This design was run with a modified .lib file in place of the original IHP SG13G2 PDK's. Gate delays, capacitances and power were changed (see the excerpt below), so these are not the results of the original IHP SG13G2. The PDK's .lef, .gds and wire RC files are unchanged.

## src/rtl/clk_div_pkg.sv

```systemverilog
// Shared defaults, types and helpers for the multi-channel clock divider.
package clk_div_pkg;

  localparam int CLK_DIV_CNT_W_DEF    = 16;
  localparam int CLK_DIV_RST_HALF_DEF = 50;
  localparam int CLK_DIV_MAX_CH       = 16;

  typedef logic [CLK_DIV_CNT_W_DEF-1:0] cnt_t;

  typedef enum logic [1:0] {
    ST_RUN   = 2'd0,
    ST_DRAIN = 2'd1,
    ST_PARK  = 2'd2
  } chan_state_e;

  // Channel-select width; a single channel still gets a 1-bit select.
  function automatic int ch_sel_w(input int num_ch);
    return (num_ch > 1) ? $clog2(num_ch) : 1;
  endfunction

endpackage

```

## src/rtl/clk_div_multi_if.sv

```systemverilog
// Configuration port of clk_div_multi plus per-channel park-FSM state for observation.
interface clk_div_multi_if
  import clk_div_pkg::*;
#(
  parameter int NUM_CH = 4,
  parameter int CNT_W  = CLK_DIV_CNT_W_DEF
);

  localparam int CH_W = ch_sel_w(NUM_CH);

  // Handshake: a request transfers on a rising clk edge where cfg_valid and cfg_ready are
  // both high; cfg_ready depends only on the addressed channel, so cfg_ch must be stable
  // while cfg_valid is high, and the master holds its payload until the transfer happens.
  logic                   cfg_valid;
  logic [CH_W-1:0]        cfg_ch;
  logic [CNT_W-1:0]       cfg_half;
  logic                   cfg_ready;
  logic [NUM_CH-1:0][1:0] dbg_state;

  modport master (
    output cfg_valid, cfg_ch, cfg_half,
    input  cfg_ready, dbg_state
  );

  modport slave (
    input  cfg_valid, cfg_ch, cfg_half,
    output cfg_ready, dbg_state
  );

endinterface

```

## src/rtl/clk_div_chan.sv

```systemverilog
// One divider channel: half-period counter, shadowed ratio update and run/drain/park control.
module clk_div_chan
  import clk_div_pkg::*;
#(
  parameter int CNT_W    = CLK_DIV_CNT_W_DEF,
  parameter int RST_HALF = CLK_DIV_RST_HALF_DEF
) (
  input  logic             clk,
  input  logic             rst_n,
  input  logic             en,
  input  logic             sync,
  input  logic             cfg_sel,
  input  logic [CNT_W-1:0] cfg_half,
  output logic             pending,
  output logic             sclk,
  output logic             tick,
  output chan_state_e      state
);

  localparam logic [CNT_W-1:0] ONE        = CNT_W'(1);
  localparam logic [CNT_W-1:0] RST_HALF_V = CNT_W'(RST_HALF);

  logic [CNT_W-1:0] cnt, cnt_n;
  logic [CNT_W-1:0] half, half_n;
  logic [CNT_W-1:0] shadow, shadow_n;
  logic             pending_n, sclk_n, tick_n;
  logic             boundary;
  chan_state_e      state_n;

  always_ff @(posedge clk or negedge rst_n) begin
    if (!rst_n) begin
      cnt     <= '0;
      half    <= RST_HALF_V;
      shadow  <= RST_HALF_V;
      pending <= 1'b0;
      sclk    <= 1'b0;
      tick    <= 1'b0;
      state   <= ST_RUN;
    end else begin
      cnt     <= cnt_n;
      half    <= half_n;
      shadow  <= shadow_n;
      pending <= pending_n;
      sclk    <= sclk_n;
      tick    <= tick_n;
      state   <= state_n;
    end
  end

  // ">=" rather than "==" so a shrunk ratio below the current count ends the phase at once.
  assign boundary = (half != '0) && (cnt >= half - ONE);

  always_comb begin
    cnt_n     = cnt;
    half_n    = half;
    shadow_n  = shadow;
    pending_n = pending;
    sclk_n    = sclk;
    tick_n    = 1'b0;
    state_n   = state;

    if (sync) begin
      cnt_n   = '0;
      sclk_n  = 1'b0;
      state_n = en ? ST_RUN : ST_PARK;
      if (cfg_sel) begin
        shadow_n  = cfg_half;
        half_n    = cfg_half;
        pending_n = 1'b0;
      end else if (pending) begin
        half_n    = shadow;
        pending_n = 1'b0;
      end
    end else begin
      if (cfg_sel) begin
        shadow_n  = cfg_half;
        pending_n = 1'b1;
      end

      if ((half == '0) || (state == ST_PARK)) begin
        // Stopped or parked: output is already low, so a new ratio can be taken right away.
        cnt_n   = '0;
        sclk_n  = 1'b0;
        state_n = en ? ST_RUN : ST_PARK;
        if (pending) begin
          half_n    = shadow;
          pending_n = 1'b0;
        end
      end else if (!en && !sclk) begin
        cnt_n   = '0;
        state_n = ST_PARK;
      end else if (boundary) begin
        cnt_n  = '0;
        sclk_n = !sclk;
        tick_n = !sclk;
        if (pending) begin
          half_n    = shadow;
          pending_n = 1'b0;
          if (shadow == '0) begin
            sclk_n = 1'b0;
            tick_n = 1'b0;
          end
        end
        state_n = en ? ST_RUN : ST_PARK;
      end else begin
        cnt_n   = cnt + ONE;
        state_n = en ? ST_RUN : ST_DRAIN;
      end
    end
  end

endmodule

```

## src/rtl/clk_div_multi.sv

```systemverilog
// NUM_CH independent programmable dividers producing 50% levels and rising-edge strobes.
module clk_div_multi
  import clk_div_pkg::*;
#(
  parameter int NUM_CH   = 4,
  parameter int CNT_W    = CLK_DIV_CNT_W_DEF,
  parameter int RST_HALF = CLK_DIV_RST_HALF_DEF
) (
  input  logic              clk,
  input  logic              rst_n,
  input  logic [NUM_CH-1:0] en,
  input  logic              sync,
  clk_div_multi_if.slave    cfg,
  output logic [NUM_CH-1:0] sclk,
  output logic [NUM_CH-1:0] tick
);

  localparam int CH_W  = ch_sel_w(NUM_CH);
  localparam int PAD_N = 1 << CH_W;

  logic [NUM_CH-1:0] pending;
  logic [NUM_CH-1:0] sel;
  logic [PAD_N-1:0]  pending_pad;
  logic              accept;
  chan_state_e       chan_state [NUM_CH];

  // Unused select codes read as never-pending, so requests to them are accepted and dropped.
  always_comb begin
    pending_pad             = '0;
    pending_pad[NUM_CH-1:0] = pending;
  end

  assign cfg.cfg_ready = !pending_pad[cfg.cfg_ch];
  assign accept        = cfg.cfg_valid && cfg.cfg_ready;

  always_comb begin
    sel = '0;
    for (int i = 0; i < NUM_CH; i++) begin
      sel[i] = accept && (cfg.cfg_ch == CH_W'(i));
    end
  end

  for (genvar g = 0; g < NUM_CH; g++) begin : g_chan
    clk_div_chan #(
      .CNT_W    (CNT_W),
      .RST_HALF (RST_HALF)
    ) u_chan (
      .clk      (clk),
      .rst_n    (rst_n),
      .en       (en[g]),
      .sync     (sync),
      .cfg_sel  (sel[g]),
      .cfg_half (cfg.cfg_half),
      .pending  (pending[g]),
      .sclk     (sclk[g]),
      .tick     (tick[g]),
      .state    (chan_state[g])
    );

    assign cfg.dbg_state[g] = chan_state[g];
  end

endmodule
```

## src/flat_wrapper.sv

```systemverilog
// flat-port wrapper written by rule: the top's interface ports become plain ports
module clk_div_multi_flat import clk_div_pkg::*;
#(
  parameter int NUM_CH   = 4,
  parameter int CNT_W    = CLK_DIV_CNT_W_DEF,
  parameter int RST_HALF = CLK_DIV_RST_HALF_DEF
)
  (clk, rst_n, en, sync, sclk, tick, cfg_cfg_valid, cfg_cfg_ch, cfg_cfg_half, cfg_cfg_ready, cfg_dbg_state);
  clk_div_multi_if #(.NUM_CH(NUM_CH), .CNT_W(CNT_W)) cfg_i ();
  input  logic clk;
  input  logic rst_n;
  input  logic [NUM_CH-1:0] en;
  input  logic sync;
  output logic [NUM_CH-1:0] sclk;
  output logic [NUM_CH-1:0] tick;
  input wire logic [$bits(cfg_i.cfg_valid)-1:0] cfg_cfg_valid;
  input wire logic [$bits(cfg_i.cfg_ch)-1:0] cfg_cfg_ch;
  input wire logic [$bits(cfg_i.cfg_half)-1:0] cfg_cfg_half;
  output wire logic [$bits(cfg_i.cfg_ready)-1:0] cfg_cfg_ready;
  output wire logic [$bits(cfg_i.dbg_state)-1:0] cfg_dbg_state;
  assign cfg_i.cfg_valid = cfg_cfg_valid;
  assign cfg_i.cfg_ch = cfg_cfg_ch;
  assign cfg_i.cfg_half = cfg_cfg_half;
  assign cfg_cfg_ready = cfg_i.cfg_ready;
  assign cfg_dbg_state = cfg_i.dbg_state;
  clk_div_multi #(.NUM_CH(NUM_CH), .CNT_W(CNT_W), .RST_HALF(RST_HALF)) u_core (.clk(clk), .rst_n(rst_n), .en(en), .sync(sync), .cfg(cfg_i), .sclk(sclk), .tick(tick));
endmodule
```

## config.mk

```make
export PLATFORM = ihp-sg13g2
export DESIGN_NAME = clk_div_multi_flat
export DESIGN_NICKNAME = d
export VERILOG_FILES = /design/src/rtl/clk_div_pkg.sv /design/src/rtl/clk_div_multi_if.sv /design/src/rtl/clk_div_chan.sv /design/src/rtl/clk_div_multi.sv /design/src/flat_wrapper.sv
export SDC_FILE = /design/constraint.sdc
export NUM_CORES = 1
export LEC_CHECK = 0
export ABC_AREA = 1
export BUFFER_PORTS_ARGS = -buffer_cell sg13g2_buf_2
export CAP_MARGIN = 20
export CORE_ASPECT_RATIO = 0.9
export CORE_MARGIN = 24
export CORE_UTILIZATION = 35
export CTS_CLUSTER_SIZE = 7
export DETAILED_ROUTE_END_ITERATION = 7
export LIB_FILES = /design/modified/sg13g2_stdcell_typ_1p20V_25C.lib
export PLACE_DENSITY = 0.49
export REMOVE_ABC_BUFFERS = 1
export SLEW_MARGIN = 20
export SYNTH_ARGS = -nofsm -noshare
export SYNTH_HDL_FRONTEND = slang
export SYNTH_SLANG_ARGS = --single-unit
```

## constraint.sdc

```tcl
create_clock -name clk -period 3.7 [get_ports clk]
set_input_delay 1.11 -clock clk [delete_from_list [all_inputs] [get_ports clk]]
set_output_delay 1.11 -clock clk [all_outputs]
set_load 0.005 [all_outputs]
```

## ihp-sg13g2_excerpts/config.mk

```make
# Excerpt of ihp-sg13g2/config.mk
# A value set with ?= is a default, which the design's own settings replace.
export DONT_USE_CELLS += \
sg13g2_lgcp_1 \
sg13g2_sighold \
sg13g2_slgcp_1 \
sg13g2_dfrbp_2
export IO_PLACER_V ?= Metal2
export IO_PLACER_H ?= Metal3
export CORE_MARGIN ?= 17.5
export PLACE_DENSITY ?= 0.65
export MIN_ROUTING_LAYER    ?= Metal2
export MAX_ROUTING_LAYER    ?= Metal5
```

## ihp-sg13g2_excerpts/tech.lef

```lef
# Excerpt of ihp-sg13g2/lef/sg13g2_tech.lef
LAYER Metal2
  TYPE ROUTING ;
  DIRECTION VERTICAL ;
  PITCH 0.48 ;
  WIDTH 0.20 ;
END Metal2
LAYER Metal3
  TYPE ROUTING ;
  DIRECTION HORIZONTAL ;
  PITCH 0.42 ;
  WIDTH 0.20 ;
END Metal3
LAYER Metal4
  TYPE ROUTING ;
  DIRECTION VERTICAL ;
  PITCH 0.48 ;
  WIDTH 0.20 ;
END Metal4
LAYER Metal5
  TYPE ROUTING ;
  DIRECTION HORIZONTAL ;
  PITCH 0.42 ;
  WIDTH 0.20 ;
END Metal5
# Excerpt of ihp-sg13g2/lef/sg13g2_stdcell.lef
SITE CoreSite
  CLASS CORE ;
  SIZE 0.48 BY 3.78 ;
END CoreSite
```

## ihp-sg13g2_excerpts/setRC.tcl

```tcl
# Excerpt of ihp-sg13g2/setRC.tcl
# kohm/um and pF/um, for estimates until the routed wires are extracted.
set_layer_rc -layer Metal2 -resistance 2.53519E-03 -capacitance 1.69121E-04
set_layer_rc -layer Metal3 -resistance 1.54329E-03 -capacitance 1.82832E-04
set_layer_rc -layer Metal4 -resistance 6.31424E-04 -capacitance 1.66454E-04
set_layer_rc -layer Metal5 -resistance 6.84051E-04 -capacitance 8.57431E-05
set_wire_rc -signal -resistance 2.07259E-03 -capacitance 1.73072E-04
set_wire_rc -clock -resistance 2.48603E-03 -capacitance 1.44812E-04
```

## ihp-sg13g2_excerpts/modified/cells.lib

```liberty
/* Modified .lib (not the original IHP SG13G2 values) */
/* Excerpt of the modified library that the flow read. Cells: for some kinds of gate, the type with
   the most total area after synthesis of the first run. Some cells of the worst setup path after
   layout of the first run are included. Some of that path's arcs have their delay table, with only
   the index points near the path's slews and loads. Where several tables fit an arc's edges, the
   slowest sets its delay; tables that set no delay on this path are left out. The other tables are
   samples, cut to their first index points. Everything else is left out. */
/* /design/modified/sg13g2_stdcell_typ_1p20V_25C.lib (modified) */
library (sg13g2_stdcell_typ_1p20V_25C) {
  delay_model : table_lookup;
  capacitive_load_unit (1,pf);
  leakage_power_unit : "1pW";
  time_unit : "1ns";
  voltage_unit : "1V";
  nom_voltage : 1.2;
  power_lut_template (POWER_7x7ds1) {
    variable_1 : input_transition_time;
    variable_2 : total_output_net_capacitance;
  }
  lu_table_template (TIMING_DELAY_7x7ds1) {
    variable_1 : input_net_transition;
    variable_2 : total_output_net_capacitance;
  }
  power_lut_template (passive_POWER_7x1ds1) {
    variable_1 : input_transition_time;
  }
  cell (sg13g2_a21oi_1) {
    area : 9.072;
    cell_leakage_power : 38.9222;
    pin (Y) {
      direction : "output";
      function : "!((A1*A2)+B1)";
      max_capacitance : 0.3;
      timing () {
        related_pin : "A1";
        timing_sense : negative_unate;
        timing_type : combinational;
        cell_fall (TIMING_DELAY_7x7ds1) {
          index_1 ("0.0966, 0.174, 0.3294");
          index_2 ("0.001, 0.0234, 0.039");
          values ( \
            "0.0754959, 0.193916, 0.26498", \
            "0.0955529, 0.23456, 0.309577", \
            "0.123338, 0.298927, 0.386306" \
          );
        }
      }
    }
    pin (A1) {
      direction : "input";
      capacitance : 0.00316462;
    }
    pin (A2) {
      direction : "input";
      capacitance : 0.00320196;
    }
    pin (B1) {
      direction : "input";
      capacitance : 0.0030222;
    }
  }
  cell (sg13g2_buf_1) {
    area : 7.2576;
    cell_leakage_power : 49.6426;
    pin (X) {
      direction : "output";
      function : "A";
      max_capacitance : 0.3;
      timing () {
        related_pin : "A";
        timing_sense : positive_unate;
        timing_type : combinational;
        cell_rise (TIMING_DELAY_7x7ds1) {
          index_1 ("0.0186, 0.0966, 0.174");
          index_2 ("0.001, 0.0234, 0.039, 0.0648");
          values ( \
            "0.055168, 0.128, 0.176369, 0.256209", \
            "0.0921015, 0.165643, 0.214091, 0.293806", \
            "0.115205, 0.189565, 0.237921, 0.31777" \
          );
        }
      }
    }
    pin (A) {
      direction : "input";
      capacitance : 0.00205968;
    }
  }
  cell (sg13g2_dfrbpq_1) {
    area : 48.9888;
    cell_leakage_power : 331.835;
    pin (Q) {
      direction : "output";
      function : "IQ";
      max_capacitance : 0.3;
      timing () {
        related_pin : "CLK";
        timing_sense : non_unate;
        timing_type : rising_edge;
        cell_rise (TIMING_DELAY_7x7ds1) {
          index_1 ("0.0186, 0.0966, 0.174");
          index_2 ("0.001, 0.0234");
          values ( \
            "0.193827, 0.274729", \
            "0.240415, 0.32203", \
            "0.272244, 0.35371" \
          );
        }
      }
    }
    pin (CLK) {
      direction : "input";
      capacitance : 0.00271429;
      internal_power () {
        rise_power (passive_POWER_7x1ds1) {
          index_1 ("0.0186, 0.0966");
          values ( \
            "0.0106049, 0.0102341" \
          );
        }
      }
    }
    pin (D) {
      direction : "input";
      capacitance : 0.00139123;
    }
    pin (RESET_B) {
      direction : "input";
      capacitance : 0.00498493;
    }
    ff (IQ,IQN) {
      clear : "RESET_B'";
      clocked_on : "CLK";
      next_state : "D";
    }
  }
  cell (sg13g2_inv_1) {
    area : 5.4432;
    cell_leakage_power : 25.2013;
    pin (Y) {
      direction : "output";
      function : "!(A)";
      max_capacitance : 0.3;
    }
    pin (A) {
      direction : "input";
      capacitance : 0.0028101;
    }
  }
  cell (sg13g2_inv_2) {
    area : 7.2576;
    pin (Y) {
      direction : "output";
      function : "!(A)";
      max_capacitance : 0.6;
      timing () {
        related_pin : "A";
        timing_sense : negative_unate;
        timing_type : combinational;
        cell_fall (TIMING_DELAY_7x7ds1) {
          index_1 ("0.0186, 0.0966, 0.174");
          index_2 ("0.001, 0.0468");
          values ( \
            "0.0261272, 0.108217", \
            "0.0516693, 0.177046", \
            "0.0648729, 0.228297" \
          );
        }
      }
    }
    pin (A) {
      direction : "input";
      capacitance : 0.00556138;
    }
  }
  cell (sg13g2_mux2_1) {
    area : 18.144;
    cell_leakage_power : 93.6088;
    pin (X) {
      direction : "output";
      function : "(!S*A0)+(S*A1)";
      max_capacitance : 0.3;
      timing () {
        related_pin : "A0";
        timing_sense : positive_unate;
        timing_type : combinational;
        cell_rise (TIMING_DELAY_7x7ds1) {
          index_1 ("0.0186, 0.0966, 0.174");
          index_2 ("0.001, 0.0234, 0.039");
          values ( \
            "0.0886492, 0.167891, 0.2177", \
            "0.128499, 0.208114, 0.258031", \
            "0.155616, 0.236233, 0.286311" \
          );
        }
      }
    }
    pin (A0) {
      direction : "input";
      capacitance : 0.00283616;
    }
    pin (A1) {
      direction : "input";
      capacitance : 0.0029423;
    }
    pin (S) {
      direction : "input";
      capacitance : 0.00515132;
    }
  }
  cell (sg13g2_nand2_1) {
    area : 7.2576;
    cell_leakage_power : 38.1854;
    pin (Y) {
      direction : "output";
      function : "!(A*B)";
      max_capacitance : 0.3;
      internal_power () {
        related_pin : "B";
        rise_power (POWER_7x7ds1) {
          index_1 ("0.0186, 0.0966");
          index_2 ("0.001, 0.0234, 0.039");
          values ( \
            "0.00172634, 0.00185691, 0.00183506", \
            "0.00159133, 0.00173643, 0.00174103" \
          );
        }
      }
    }
    pin (A) {
      direction : "input";
      capacitance : 0.00288593;
    }
    pin (B) {
      direction : "input";
      capacitance : 0.00297812;
    }
  }
  cell (sg13g2_nand3b_1) {
    area : 12.7008;
    pin (Y) {
      direction : "output";
      function : "!(!A_N*B*C)";
      max_capacitance : 0.3;
      timing () {
        related_pin : "B";
        timing_sense : negative_unate;
        timing_type : combinational;
        cell_fall (TIMING_DELAY_7x7ds1) {
          index_1 ("0.0186, 0.0966, 0.174, 0.3294");
          index_2 ("0.001, 0.0234");
          values ( \
            "0.0725386, 0.248222", \
            "0.104526, 0.291461", \
            "0.126441, 0.331582", \
            "0.15646, 0.400829" \
          );
        }
      }
    }
    pin (A_N) {
      direction : "input";
      capacitance : 0.00222256;
    }
    pin (B) {
      direction : "input";
      capacitance : 0.00297309;
    }
    pin (C) {
      direction : "input";
      capacitance : 0.00298984;
    }
  }
  cell (sg13g2_nor2_1) {
    area : 7.2576;
    cell_leakage_power : 45.6079;
    pin (Y) {
      direction : "output";
      function : "!(A+B)";
      max_capacitance : 0.3;
      timing () {
        related_pin : "B";
        timing_sense : negative_unate;
        timing_type : combinational;
        cell_fall (TIMING_DELAY_7x7ds1) {
          index_1 ("0.0186, 0.0966, 0.174, 0.3294");
          index_2 ("0.001, 0.0234");
          values ( \
            "0.0263264, 0.0884887", \
            "0.0518358, 0.143737", \
            "0.0654523, 0.184988", \
            "0.082643, 0.246671" \
          );
        }
      }
      internal_power () {
        related_pin : "B";
        rise_power (POWER_7x7ds1) {
          index_1 ("0.0186, 0.0966");
          index_2 ("0.001, 0.0234");
          values ( \
            "0.00264085, 0.00313479", \
            "0.00254223, 0.00283533" \
          );
        }
      }
    }
    pin (A) {
      direction : "input";
      capacitance : 0.00282783;
    }
    pin (B) {
      direction : "input";
      capacitance : 0.00271473;
    }
  }
  cell (sg13g2_o21ai_1) {
    area : 9.072;
    cell_leakage_power : 74.7176;
    pin (Y) {
      direction : "output";
      function : "!((A1+A2)*B1)";
      max_capacitance : 0.3;
      timing () {
        related_pin : "A1";
        timing_sense : negative_unate;
        timing_type : combinational;
        cell_rise (TIMING_DELAY_7x7ds1) {
          index_1 ("0.0186, 0.0966");
          index_2 ("0.001, 0.0234");
          values ( \
            "0.114967, 0.384638", \
            "0.163999, 0.440375" \
          );
        }
      }
    }
    pin (A1) {
      direction : "input";
      capacitance : 0.00279839;
    }
    pin (A2) {
      direction : "input";
      capacitance : 0.0027727;
    }
    pin (B1) {
      direction : "input";
      capacitance : 0.00266399;
    }
  }
  cell (sg13g2_or2_1) {
    area : 9.072;
    cell_leakage_power : 64.3412;
    pin (X) {
      direction : "output";
      function : "(A+B)";
      max_capacitance : 0.3;
      timing () {
        related_pin : "A";
        timing_sense : positive_unate;
        timing_type : combinational;
        cell_rise (TIMING_DELAY_7x7ds1) {
          index_1 ("0.0186, 0.0966");
          index_2 ("0.001, 0.0234");
          values ( \
            "0.112733, 0.244682", \
            "0.187061, 0.320056" \
          );
        }
      }
    }
    pin (A) {
      direction : "input";
      capacitance : 0.00237;
    }
    pin (B) {
      direction : "input";
      capacitance : 0.00220524;
    }
  }
  cell (sg13g2_xnor2_1) {
    area : 14.5152;
    cell_leakage_power : 85.6975;
    pin (Y) {
      direction : "output";
      function : "!(A^B)";
      max_capacitance : 0.3;
      timing () {
        related_pin : "B";
        timing_sense : positive_unate;
        timing_type : combinational;
        when : "A";
        cell_rise (TIMING_DELAY_7x7ds1) {
          index_1 ("0.0966, 0.174");
          index_2 ("0.001, 0.0234");
          values ( \
            "0.141467, 0.237813", \
            "0.171567, 0.269175" \
          );
        }
      }
    }
    pin (A) {
      direction : "input";
      capacitance : 0.00668993;
    }
    pin (B) {
      direction : "input";
      capacitance : 0.00605509;
    }
  }
}
```

# results with the modified .lib
**Word-level counts from Yosys, hierarchy flattened**

Index checks and enable logic that the tools add are counted.

- Register bits: 212
- Latch bits: 0
- Bits in writable memories: 0
- ROM bits: 0
- Input bits: 26
- Memories: 0

- Add/subtract/negate cells: 8
- $mul: 0
- Divide/modulo/power cells: 0
- $lt $le $gt $ge: 5
- Eq/ne operators: 11
- Shifts and indexed selects: 0
- Multiplexer cells: 130
- Bitwise gates (word level): 0
- Reductions and logical operators: 47

Operator list:

| kind | number |
|---|---|
| 16-bit 2-to-1 mux | 40 |
| 16-bit logical NOT | 8 |
| 1-bit 2-to-1 mux | 69 |
| 16-bit by 1-bit adder with 16-bit output, second input constant | 4 |
| 16-bit >= comparator | 4 |
| 16-bit nonzero test | 4 |
| 16-bit by 1-bit subtractor with 16-bit output, second input constant | 4 |
| 2-bit 2-to-1 mux | 20 |
| 1-bit logical AND | 13 |
| 2-bit equality test, second input constant | 6 |
| 3-bit != test, second input constant | 4 |
| 3-bit nonzero test | 4 |
| 1-bit logical NOT | 9 |
| 2-bit AND reduction | 4 |
| 1-bit logical OR | 4 |
| 2-bit by 3-bit less-than comparator with 1-bit output, second input constant | 1 |
| 1-bit binary-select mux with 2-bit select | 1 |
| 2-bit by 1-bit equality test with 1-bit output, second input constant | 1 |
| 2-bit logical NOT | 1 |

**Longest topological paths before layout**

Gate-level depths: netlist of the first run.

- Depth after elaboration: 11
- Mapped depth: 29

**Cells and area by module**

A second synthesis of the first run with hierarchy kept.

- Cells, all modules: 1,673
- Area total of the unflattened synthesis: 22,651.0 um2

Modules (own cells, without submodules):

| module | times used | cells an instance | area each (um2) | seq. area each (um2) |
|---|---|---|---|---|
| clk_div_chan at u_core.g_chan[0].u_chan ... | 3 | 415 | 5,617.4 | 2,596.4 |
| clk_div_chan at u_core.g_chan[3].u_chan | 1 | 407 | 5,617.4 | 2,596.4 |
| clk_div_multi | 1 | 21 | 181.4 | 0.0 |

**Worst setup path after synthesis of the first run**

No wires, ideal clock.

- Kind: in2reg
- Start point: input cfg_cfg_ch[0]
- End point: register u_core.g_chan[2].u_chan.half[10]
- Setup time: 0.155 ns
- Arrival: 2.703 ns
- Slack: 0.841 ns
- Cell stages on the path: 14
- Path buffers: 3
- Path through: inv_1 nor2_1 a21o_1 a221oi_1 nand2_1 inv_1 nand2_1 buf_1 nor2_1 nor2_1 buf_1 buf_1 nor3_1 nor2_2

- Cells in the longest elaborated chain, start to end: 7
- Elaborated cells between the ends (all ways): 8
- Classes of those cells: eq/ne: 1; mux: 4; reduce/logical: 3

RTL lines:

| what | RTL line | RTL |
|---|---|---|
| from (decl) | flat_wrapper.sv:17 | `input wire logic [$bits(cfg_i.cfg_ch)-1:0] cfg_cfg_ch;` |
| 1-bit binary-select mux with 2-bit select | clk_div_multi.sv:33 | `assign cfg.cfg_ready = !pending_pad[cfg.cfg_ch];` |
| 1-bit 2-to-1 mux (implied by the code) | clk_div_multi.sv:33 |  |
| 1-bit logical NOT | clk_div_multi.sv:33 |  |
| net cfg_cfg_ready | flat_wrapper.sv:19 | `output wire logic [$bits(cfg_i.cfg_ready)-1:0] cfg_cfg_ready;` |
| 1-bit logical AND | clk_div_multi.sv:34 | `assign accept = cfg.cfg_valid && cfg.cfg_ready;` |
| 1-bit logical AND | clk_div_multi.sv:39 | `sel[i] = accept && (cfg.cfg_ch == CH_W'(i));` |
| 16-bit 2-to-1 mux | clk_div_chan.sv:66 | `if (cfg_sel) begin` |
| 16-bit 2-to-1 mux | clk_div_chan.sv:62 | `if (sync) begin` |
| to (signal assigned) | clk_div_chan.sv:41 | `half <= half_n;` |
| to (decl) | clk_div_chan.sv:24 | `logic [CNT_W-1:0] half, half_n;` |

The timed path passes the listed nets, and every way through them passes these cells. The select of a mux whose other input is x is not followed.
A chain may end at the register's enable or synchronous reset.

**Worst setup path in the final report of the first run**

- Start point: register u_core.g_chan[3].u_chan.half[1]
- End point: register u_core.g_chan[3].u_chan.half[0]

- Cells in the longest elaborated chain, start to end: 5
- Elaborated cells between the ends (all ways): 11
- Classes of those cells: add/sub: 1; order compare: 1; eq/ne: 1; mux: 2; reduce/logical: 6

RTL lines:

| what | RTL line | RTL |
|---|---|---|
| from (decl) | clk_div_chan.sv:24 |  |
| from (signal assigned) | clk_div_chan.sv:41 |  |
| 16-bit by 1-bit subtractor with 16-bit output | clk_div_chan.sv:51 | `assign boundary = (half != '0) && (cnt >= half - ONE);` |
| 16-bit >= comparator | clk_div_chan.sv:51 |  |
| 1-bit logical AND | clk_div_chan.sv:51 |  |
| 3-bit nonzero test (no line) | - |  |
| 2-bit AND reduction (no line) | - |  |

Several ways; a longest one is shown, not always the timed one.

**The excerpt's cells in the synthesized netlist of the first run**

Cells by type:

| cell | number | area (um2) |
|---|---|---|
| dfrbpq_1 | 212 | 10,385.6 |
| nor2_1 | 310 | 2,249.9 |
| nand2_1 | 156 | 1,132.2 |
| inv_1 | 182 | 990.7 |
| a21oi_1 | 96 | 870.9 |
| o21ai_1 | 70 | 635.0 |
| xnor2_1 | 30 | 435.5 |
| buf_1 | 45 | 326.6 |
| nand3b_1 | 9 | 114.3 |
| mux2_1 | 3 | 54.4 |
| inv_2 | 4 | 29.0 |
| or2_1 | 1 | 9.1 |
| types not in the excerpt (21) | 352 | 3,767.0 |
| total | 1,470 | 21,000.2 |

**Slew, load and delay along the final worst setup path of the first run**

Loads are pin plus wire capacitance. Wire resistance can move a delay away from a plain table lookup.

- Kind: reg2reg
- Clock arrival at the launching flip-flop: 0.3200 ns

Arc by arc:

| cell | timing arc | edge in and out | input wire delay (ns) | input transition (ns) | fanout | output load (pF) | cell delay (ns) | output arrival (ns) |
|---|---|---|---|---|---|---|---|---|
| dfrbpq_1 | CLK to Q | rise to rise | 0.0000 | 0.0265 | 3 | 0.0146 | 0.2476 | 0.5676 |
| inv_2 | A to Y | rise to fall | 0.0001 | 0.0838 | 2 | 0.0096 | 0.0697 | 0.6374 |
| nor3_2 | C to Y | fall to rise | 0.0001 | 0.0466 | 4 | 0.0191 | 0.1646 | 0.8021 |
| nand4_1 | B to Y | rise to fall | 0.0003 | 0.1820 | 1 | 0.0030 | 0.1741 | 0.9765 |
| buf_2 | A to X | fall to fall | 0.0000 | 0.1162 | 3 | 0.0127 | 0.1326 | 1.1091 |
| nor3_2 | C to Y | fall to rise | 0.0002 | 0.0383 | 3 | 0.0143 | 0.1353 | 1.2446 |
| nand3b_1 | B to Y | rise to fall | 0.0001 | 0.1488 | 4 | 0.0196 | 0.2846 | 1.5293 |
| nor3_2 | C to Y | fall to rise | 0.0002 | 0.2478 | 3 | 0.0151 | 0.2037 | 1.7332 |
| nand3b_1 | B to Y | rise to fall | 0.0002 | 0.1841 | 3 | 0.0164 | 0.2706 | 2.0040 |
| nor2_2 | B to Y | fall to rise | 0.0001 | 0.2204 | 2 | 0.0126 | 0.1468 | 2.1510 |
| xnor2_1 | B to Y | rise to rise | 0.0002 | 0.1198 | 2 | 0.0079 | 0.1804 | 2.3316 |
| a21oi_1 | A1 to Y | rise to fall | 0.0001 | 0.1480 | 1 | 0.0030 | 0.1004 | 2.4320 |
| nor2b_1 | B_N to Y | fall to fall | 0.0000 | 0.0659 | 1 | 0.0036 | 0.1025 | 2.5346 |
| nor2_1 | B to Y | fall to rise | 0.0000 | 0.0322 | 3 | 0.0108 | 0.1177 | 2.6523 |
| a21oi_1 | A1 to Y | rise to fall | 0.0001 | 0.1258 | 2 | 0.0119 | 0.1446 | 2.7970 |
| nor2_2 | B to Y | fall to rise | 0.0001 | 0.1098 | 7 | 0.0298 | 0.1886 | 2.9857 |
| buf_1 | A to X | rise to rise | 0.0005 | 0.1721 | 7 | 0.0283 | 0.2040 | 3.1902 |
| nor2_1 | B to Y | rise to fall | 0.0003 | 0.1354 | 1 | 0.0037 | 0.0712 | 3.2617 |
| a21oi_1 | B1 to Y | fall to rise | 0.0000 | 0.0474 | 1 | 0.0064 | 0.0960 | 3.3577 |

- Arrival: 3.3578 ns
- Data required time: 3.8523 ns
- Slack: 0.4945 ns

# results with the modified .lib
==> results.ini, run 1 <==
[outcome]
status=completed

[critical_path]
timing_worst_setup_path_type=flip-flop to flip-flop
crit_arrival_ns=3.36
cp_max_fo=7
worstSetupEndpointType=flip-flop
critPathLaunchType=flip-flop
cp.required_ns=3.85

[cells_and_area]
antenna_cells=0
area_delta_synth_final_pct=10.70
nets=1627
final_util_pct=39.77
drive_gt1_share_pct=9.681

[clocking]
cts_buffers=40
cts_sinks=212
htree_levels=3
clk_latency_ns=0.32
root_buffer=buf_8
post-cts-setup-buffers=0
cts_tree=built
post_cts_resized=0
clk_pin_slew_ns=0.03
cts_hold_buf=0
clockBufferDepth=3

[timing]
rsz0062_at_grt=no
fmax_ghz=0.3120
setup_viol_count_final=0
finalCritPeriodShare_pct=86.63
slew_headroom_pct=82.41
finClkSkew_ns=0.003324
finalMaxSlewViolations=0
setup_ws_ns=0.4945
min_period_ns=3.205
tightestPinTransition_ns=0.4410
drv_fanout=0
hold_viol_final=0

[detailed_routing]
dr_wl_metal4_um=299
ant_nets=0
num_vias=9383
routedWlPerCell_um=24.42
dr.pass1.iters=4
route.detailed.drc=0
first_iter_violations=364
viasPerCell=5.861
wl_metal2_um=20090
wl_metal3_um=18690
wirelength_um=39090

[power_and_ir_drop]
ir_drop_mv=11.88
switching_power_mw=1.279
p_sw_share_pct=17.99
cellPowerDensity_mw_per_mm2=305.9
combPwrFrac_pct=11.5
power.internal_mw=5.831
leakagePower_nw=1304
seqPwrFrac_pct=48.9
clkPwrFrac_pct=39.6

[synth]
ys_warn_count=1
ys.flop_type=dfrbpq_1
yosys.area.top_type_share_pct=49.45
syn_area_per_cell_sq_um=14.29
yosysUniqueCellTypes=33
yosys-top-cells-area=dfrbpq_1, nor2_1, nand2_1
synth_common_cells=nor2_1, dfrbpq_1, inv_1
syn_area_sq_mm=0.02100
yosysMostFrequentCell=nor2_1
synth_area_leader_cell=dfrbpq_1
synth_seq_area_share_pct=49.45
ys_ff_latch=212
syn-instance-count=1470

[die]
taps=0
die_h_um=280.4
core_area_sq_mm=0.05846
placementRows=60
die_x_um=306.2
num_io_pins=43
initial_core_util_pct=35.92
die_area_sq_mm=0.08586

[global_route]
grt_max_degree=9
grt_util_all_layers_pct=6.029
first_global_vias=9722
grt_overflow=0
grt_pass1_wl_um=61780
antenna_found_initial=0

[placed_design]
hpwlAfterDp_um=29820
io_buffers=42
place_worst_setup_slack_ns=0.3793
finalWeightedCongestion=0.4734

[flow_run]
cap_violations=0

[worst_hold_path]
min_path_type=flip-flop to flip-flop

state kept, by name, summed over array words and instances, names as in the netlist:
name / cells
u_core.g_chan.u_chan.tick: 4
u_core.g_chan.u_chan.pending: 4
u_core.g_chan.u_chan.half: 64
u_core.g_chan.u_chan.sclk: 4
u_core.g_chan.u_chan.cnt: 64
u_core.g_chan.u_chan.state: 8
u_core.g_chan.u_chan.shadow: 64
critical path, cell delays in order (launching register included):
cell and delay (ns):
dfrbpq_1 0.25, inv_2 0.07, nor3_2 0.16, nand4_1 0.17
buf_2 0.13, nor3_2 0.14, nand3b_1 0.28, nor3_2 0.20
nand3b_1 0.27, nor2_2 0.15, xnor2_1 0.18, a21oi_1 0.10
nor2b_1 0.10, nor2_1 0.12, a21oi_1 0.14, nor2_2 0.19
buf_1 0.20, nor2_1 0.07, a21oi_1 0.10
per-stage QoR:
step / setup TNS, ns / power (mW) / cell area, sq um / hold WS, ns / cells
final: 0 / 7.111 / 23250 / 0.3566 / 1601
after global routing: 0 / 7.363 / 23250 / 0.3754 / 1601
after CTS: 0 / 7.144 / 23200 / 0.3622 / 1595
after detailed placement: 0 / 4.318 / 21490 / 0.3527 / 1553
after global placement: 0 / 4.310 / 21490 / 0.3499 / 1553
after floorplan: -4.527 / 4.071 / 20330 / 0.3259 / 1405
final timing paths:
path                                                       from                                 end  slack (ns)  cells after the start
min in group asynchronous                                 rst_n  u_core.g_chan[2].u_chan.shadow[12]        1.27                      2
worst max-delay path            u_core.g_chan[3].u_chan.half[1]     u_core.g_chan[3].u_chan.half[0]        0.49                     18
worst min register to register   u_core.g_chan[0].u_chan.cnt[0]      u_core.g_chan[0].u_chan.cnt[0]        0.36                      1
worst max register to register  u_core.g_chan[3].u_chan.half[1]     u_core.g_chan[3].u_chan.half[0]        0.49                     18
max in group asynchronous                                 rst_n      u_core.g_chan[0].u_chan.cnt[2]        1.66                      4
worst min-delay path             u_core.g_chan[0].u_chan.cnt[0]      u_core.g_chan[0].u_chan.cnt[0]        0.36                      1
final cells by class:
cell class                 count  area, sq um
inverter                     188         1041
sequential                   212        10390
timing repair buffer         154         1208
clock buffer                  42         1709
multi-input combinational   1005         8903
fill                        3711        35210
metal layers:
metal / track usage [%] / part of all wire (%)
Metal2: 13.75 / 51
Metal3: 10.65 / 48
Metal4: 0 / 0.76
Metal5: 0 / 0.028
layout by cell type, fill, tap and decap left out, types with 5 or more instances in the layout:
cell	synthesis	layout
buf_2	5	46
a22oi_1	39	39
o21ai_1	70	70
nand4_1	9	9
a21o_1	5	5
nor3_2	9	9
nor4_1	12	12
buf_16	0	33
buf_8	9	9
buf_1	45	107
xnor2_1	30	30
nor2_1	310	310
xor2_1	16	16
nand2b_1	15	15
nor2b_2	5	5
nand3b_1	9	9
nand2_1	156	156
nor2b_1	51	51
nor2_2	35	35
a21oi_1	96	96
dfrbpq_1	212	212
nand2_2	7	7
nor3_1	112	112
inv_1	182	182
nand3_1	10	10
cell families (layout without fill, tap and decap cells):
group           count (synthesis)  in the layout  synth area share [%]
flops                         212            212                 49.45
simple gates                  744            744                 29.32
xor+xnor                       46             46                 3.179
buf+inv                       253            384                 8.156
compound gates                212            212                 9.626
mux                             3              3                0.2592
power groups by stage:
stage | combinational, mW | clock, mW | sequential, mW
2_1_floorplan | 0.610 | 0 | 3.46
3_3_place_gp | 0.805 | 0 | 3.50
3_5_place_dp | 0.813 | 0 | 3.50
4_1_cts | 0.817 | 2.84 | 3.48
5_1_grt | 0.919 | 2.93 | 3.51
6_report | 0.815 | 2.82 | 3.48
Power figures use the tool's default switching activity.
==> run 2, diff against run 1 <==
ABC_AREA = default   (was 1)
BUFFER_PORTS_ARGS = -buffer_cell sg13g2_buf_4   (was -buffer_cell sg13g2_buf_2)
# results with the modified .lib
==> results.ini, run 2 <==
[outcome]
status=completed

[timing]
tns_ns=0  ; unchanged
slew_headroom_pct=79.67  ; -2.7 points
tightestPinTransition_ns=0.5099  ; +0.06889 ns
finClkSkew_ns=0.01208  ; +0.008756 ns
drv_fanout=0  ; unchanged
setup_viol_count_final=0  ; unchanged
finalMaxSlewViolations=0  ; unchanged
fmax_ghz=0.2942  ; -5.7%
min_period_ns=3.399  ; +0.1935 ns
hold_viol_final=0  ; unchanged
rsz0062_at_grt=no
finalCritPeriodShare_pct=91.86  ; +5.2 points

[clocking]
cts_tree=built
cts_hold_buf=0  ; unchanged
clk_pin_slew_ns=0.03  ; about the same
htree_levels=3  ; unchanged
cts_buffers=40  ; unchanged
clockBufferDepth=3  ; unchanged
cts_sinks=212  ; unchanged
clk_latency_ns=0.33  ; about the same
root_buffer=buf_8

[global_route]
grt_util_metal2_pct=13.13  ; -0.62 points
grt_overflow=0  ; unchanged
metal4_usage_pct=0  ; unchanged
antenna_found_initial=0  ; unchanged
top_usage_layer=Metal2
grt_pass1_wl_um=68960  ; +12%
grtUsagemetal3_pct=10.52  ; -0.14 points
grt_max_degree=9  ; unchanged
first_global_vias=10540  ; +8.4%
grt_util_all_layers_pct=5.857  ; -0.17 points

[critical_path]
worstSetupEndpointType=flip-flop
crit_arrival_ns=3.57  ; +0.21 ns
crit_top_cell=or4_1
cp.required_ns=3.87  ; +0.02 ns
critPathLaunchType=flip-flop
cp_slowest_stage_delay_ns=0.65  ; +0.37 ns
path_cells=and2_2 > nand4_1 > or4_1 > or4_1 > and2_1 > o21ai_1 > a21oi_2 > nor3_2 > buf_1 > mux2_2
timing_worst_setup_path_type=flip-flop to flip-flop
worst_path_max_delay_cell=or4_1
cp_max_fo=7  ; unchanged

[detailed_routing]
num_vias=10100  ; +7.7%
dr_wl_metal4_um=528  ; +77%
routedWlPerCell_um=28.25  ; +16%
wl_metal3_um=21400  ; +14%
dr.pass1.iters=4  ; unchanged
wirelength_um=43450  ; +11%
first_iter_violations=382  ; +4.9%
viasPerCell=6.569  ; +12%
wl_metal2_um=21510  ; +7.1%
ant_nets=0  ; unchanged
route.detailed.drc=0  ; unchanged

[placed_design]
placed_cells=1496  ; -3.7%
finalWeightedCongestion=0.4975  ; +5.1%
io_buffers=42  ; unchanged
hpwlAfterDp_um=32870  ; +10%

[synth]
syn_area_per_cell_sq_um=15.64  ; +9.5%
ys.flop_type=dfrbpq_1
yosys.area.top_type_share_pct=43.07  ; -6.4 points
yosysMostFrequentCell=dfrbpq_1
synth_area_leader_cell=dfrbpq_1
ys_ff_latch=212  ; unchanged
ys_warn_count=1  ; unchanged
yosys-top-cells-area=dfrbpq_1, mux2_1, a22oi_1
synth_common_cells=dfrbpq_1, inv_1, mux2_1
syn_area_sq_mm=0.02412  ; +15%
synth_seq_area_share_pct=43.07  ; -6.4 points
yosysUniqueCellTypes=39  ; +18%
syn-instance-count=1542  ; +4.9%

[cells_and_area]
top_regs=u_core.g_chan.u_chan.cnt: 64 flops, u_core.g_chan.u_chan.half: 64 flops, u_core.g_chan.u_chan.shadow: 64 flops
final_common_cell=dfrbpq_1
instances_no_fill=1538  ; -3.9%
drive_gt1_share_pct=7.087  ; -2.6 points
n_fill_cell=4311  ; +16%
area_delta_synth_final_pct=5.055
final_cell_mix=dfrbpq_1, inv_1, mux2_1
nets=1564  ; -3.9%
antenna_cells=0  ; unchanged

[flow_run]
cap_violations=0  ; unchanged

[die]
core_area_sq_mm=0.06793  ; +16%
die_h_um=297.0  ; +5.9%
die_area_sq_mm=0.09645  ; +12%
placementRows=65  ; +8.3%
num_io_pins=43  ; unchanged
initial_core_util_pct=35.50  ; -0.42 points
taps=0  ; unchanged
die_x_um=324.7  ; +6.0%

[power_and_ir_drop]
leakagePower_nw=1573  ; +21%
cellPowerDensity_mw_per_mm2=302.7  ; -1.0%
ir_drop_mv=8.764  ; -26%

[worst_hold_path]
min_path_type=flip-flop to flip-flop

## run 2: cell types whose count changed in the layout (fill, tap and decap cells not counted), moves of 40 or more
cell,change
a22oi_1,+48
a21oi_1,-40
buf_4,+42
nand3_1,+41
nor3_1,-83
nor2_1,-210
and2_1,+46
inv_1,-49
buf_2,-44
mux2_1,+126
nand2_1,-82
## run 2: through the flow
step	setup WS, ns	utilization [%]	instance area, sq um	hold WS (ns)	power [mW]
floorplan	-0.6030	-	22230	0.3661	4.496
global placement	0.2965	34.78	23630	0.3793	4.890
detailed placement	0.2239	34.78	23630	0.3847	4.898
CTS	0.2154	37.30	25340	0.3978	7.705
global route	0.0008313	37.30	25340	0.4046	7.979
finish	0.3011	37.30	25340	0.3928	7.671
## run 2: critical path: cells and delay by family (launching register included)
family,cells,cell delay (ns)
compound gates,2,0.23
buf+inv,1,0.27
flops,1,0.32
mux,1,0.26
simple gates,6,2.17
## run 2: metal layers
metal,part of all wire (%),vias to the layer above
Metal5,0.016,-
Metal4,1.2,2
Metal3,49,104
Metal2,50,4613
Metal1,-,5384
## run 2: what timing repair did
item	in CTS	in global routing
setup endpoints to repair	0	8
resized for setup	0	1
setup buffers	0	0
## run 2: worst paths after layout
path | end | slack [ns] | cells after the start | startpoint
max in group asynchronous | u_core.g_chan[0].u_chan.shadow[8] | 1.74 | 5 | rst_n
setup reg to reg | u_core.g_chan[1].u_chan.half[2] | 0.30 | 10 | u_core.g_chan[1].u_chan.half[4]
min in group asynchronous | u_core.g_chan[1].u_chan.cnt[14] | 1.20 | 2 | rst_n
hold reg to reg | u_core.g_chan[0].u_chan.half[12] | 0.39 | 1 | u_core.g_chan[0].u_chan.half[12]
setup / recovery | u_core.g_chan[1].u_chan.half[2] | 0.30 | 10 | u_core.g_chan[1].u_chan.half[4]
hold / removal | u_core.g_chan[0].u_chan.half[12] | 0.39 | 1 | u_core.g_chan[0].u_chan.half[12]
## run 2: area by class of cell
type                       instances  area (sq um)  share of cell area [%]
clock buffer                      42          1709                   6.745
inverter                         133         723.9                   2.857
timing repair buffer             149          1397                   5.514
multi-input combinational       1002         11120                   43.90
sequential                       212         10390                   40.99
## run 2: power breakdown
group / total [mW] / internal, mW / switching, mW
clock: 2.80 / 2.10 / 0.696
combinational: 1.41 / 0.723 / 0.685
sequential: 3.47 / 3.28 / 0.187
## run 2: cells by family after synthesis
family | count (synthesis) | synth area share (%)
muxes | 132 | 10.03
AOI/OAI and AO/OA | 283 | 12.21
and+or+nand+nor | 518 | 19.70
xor gates and xnor gates | 69 | 4.153
buffers and inverters | 328 | 10.83
DFF | 212 | 43.07
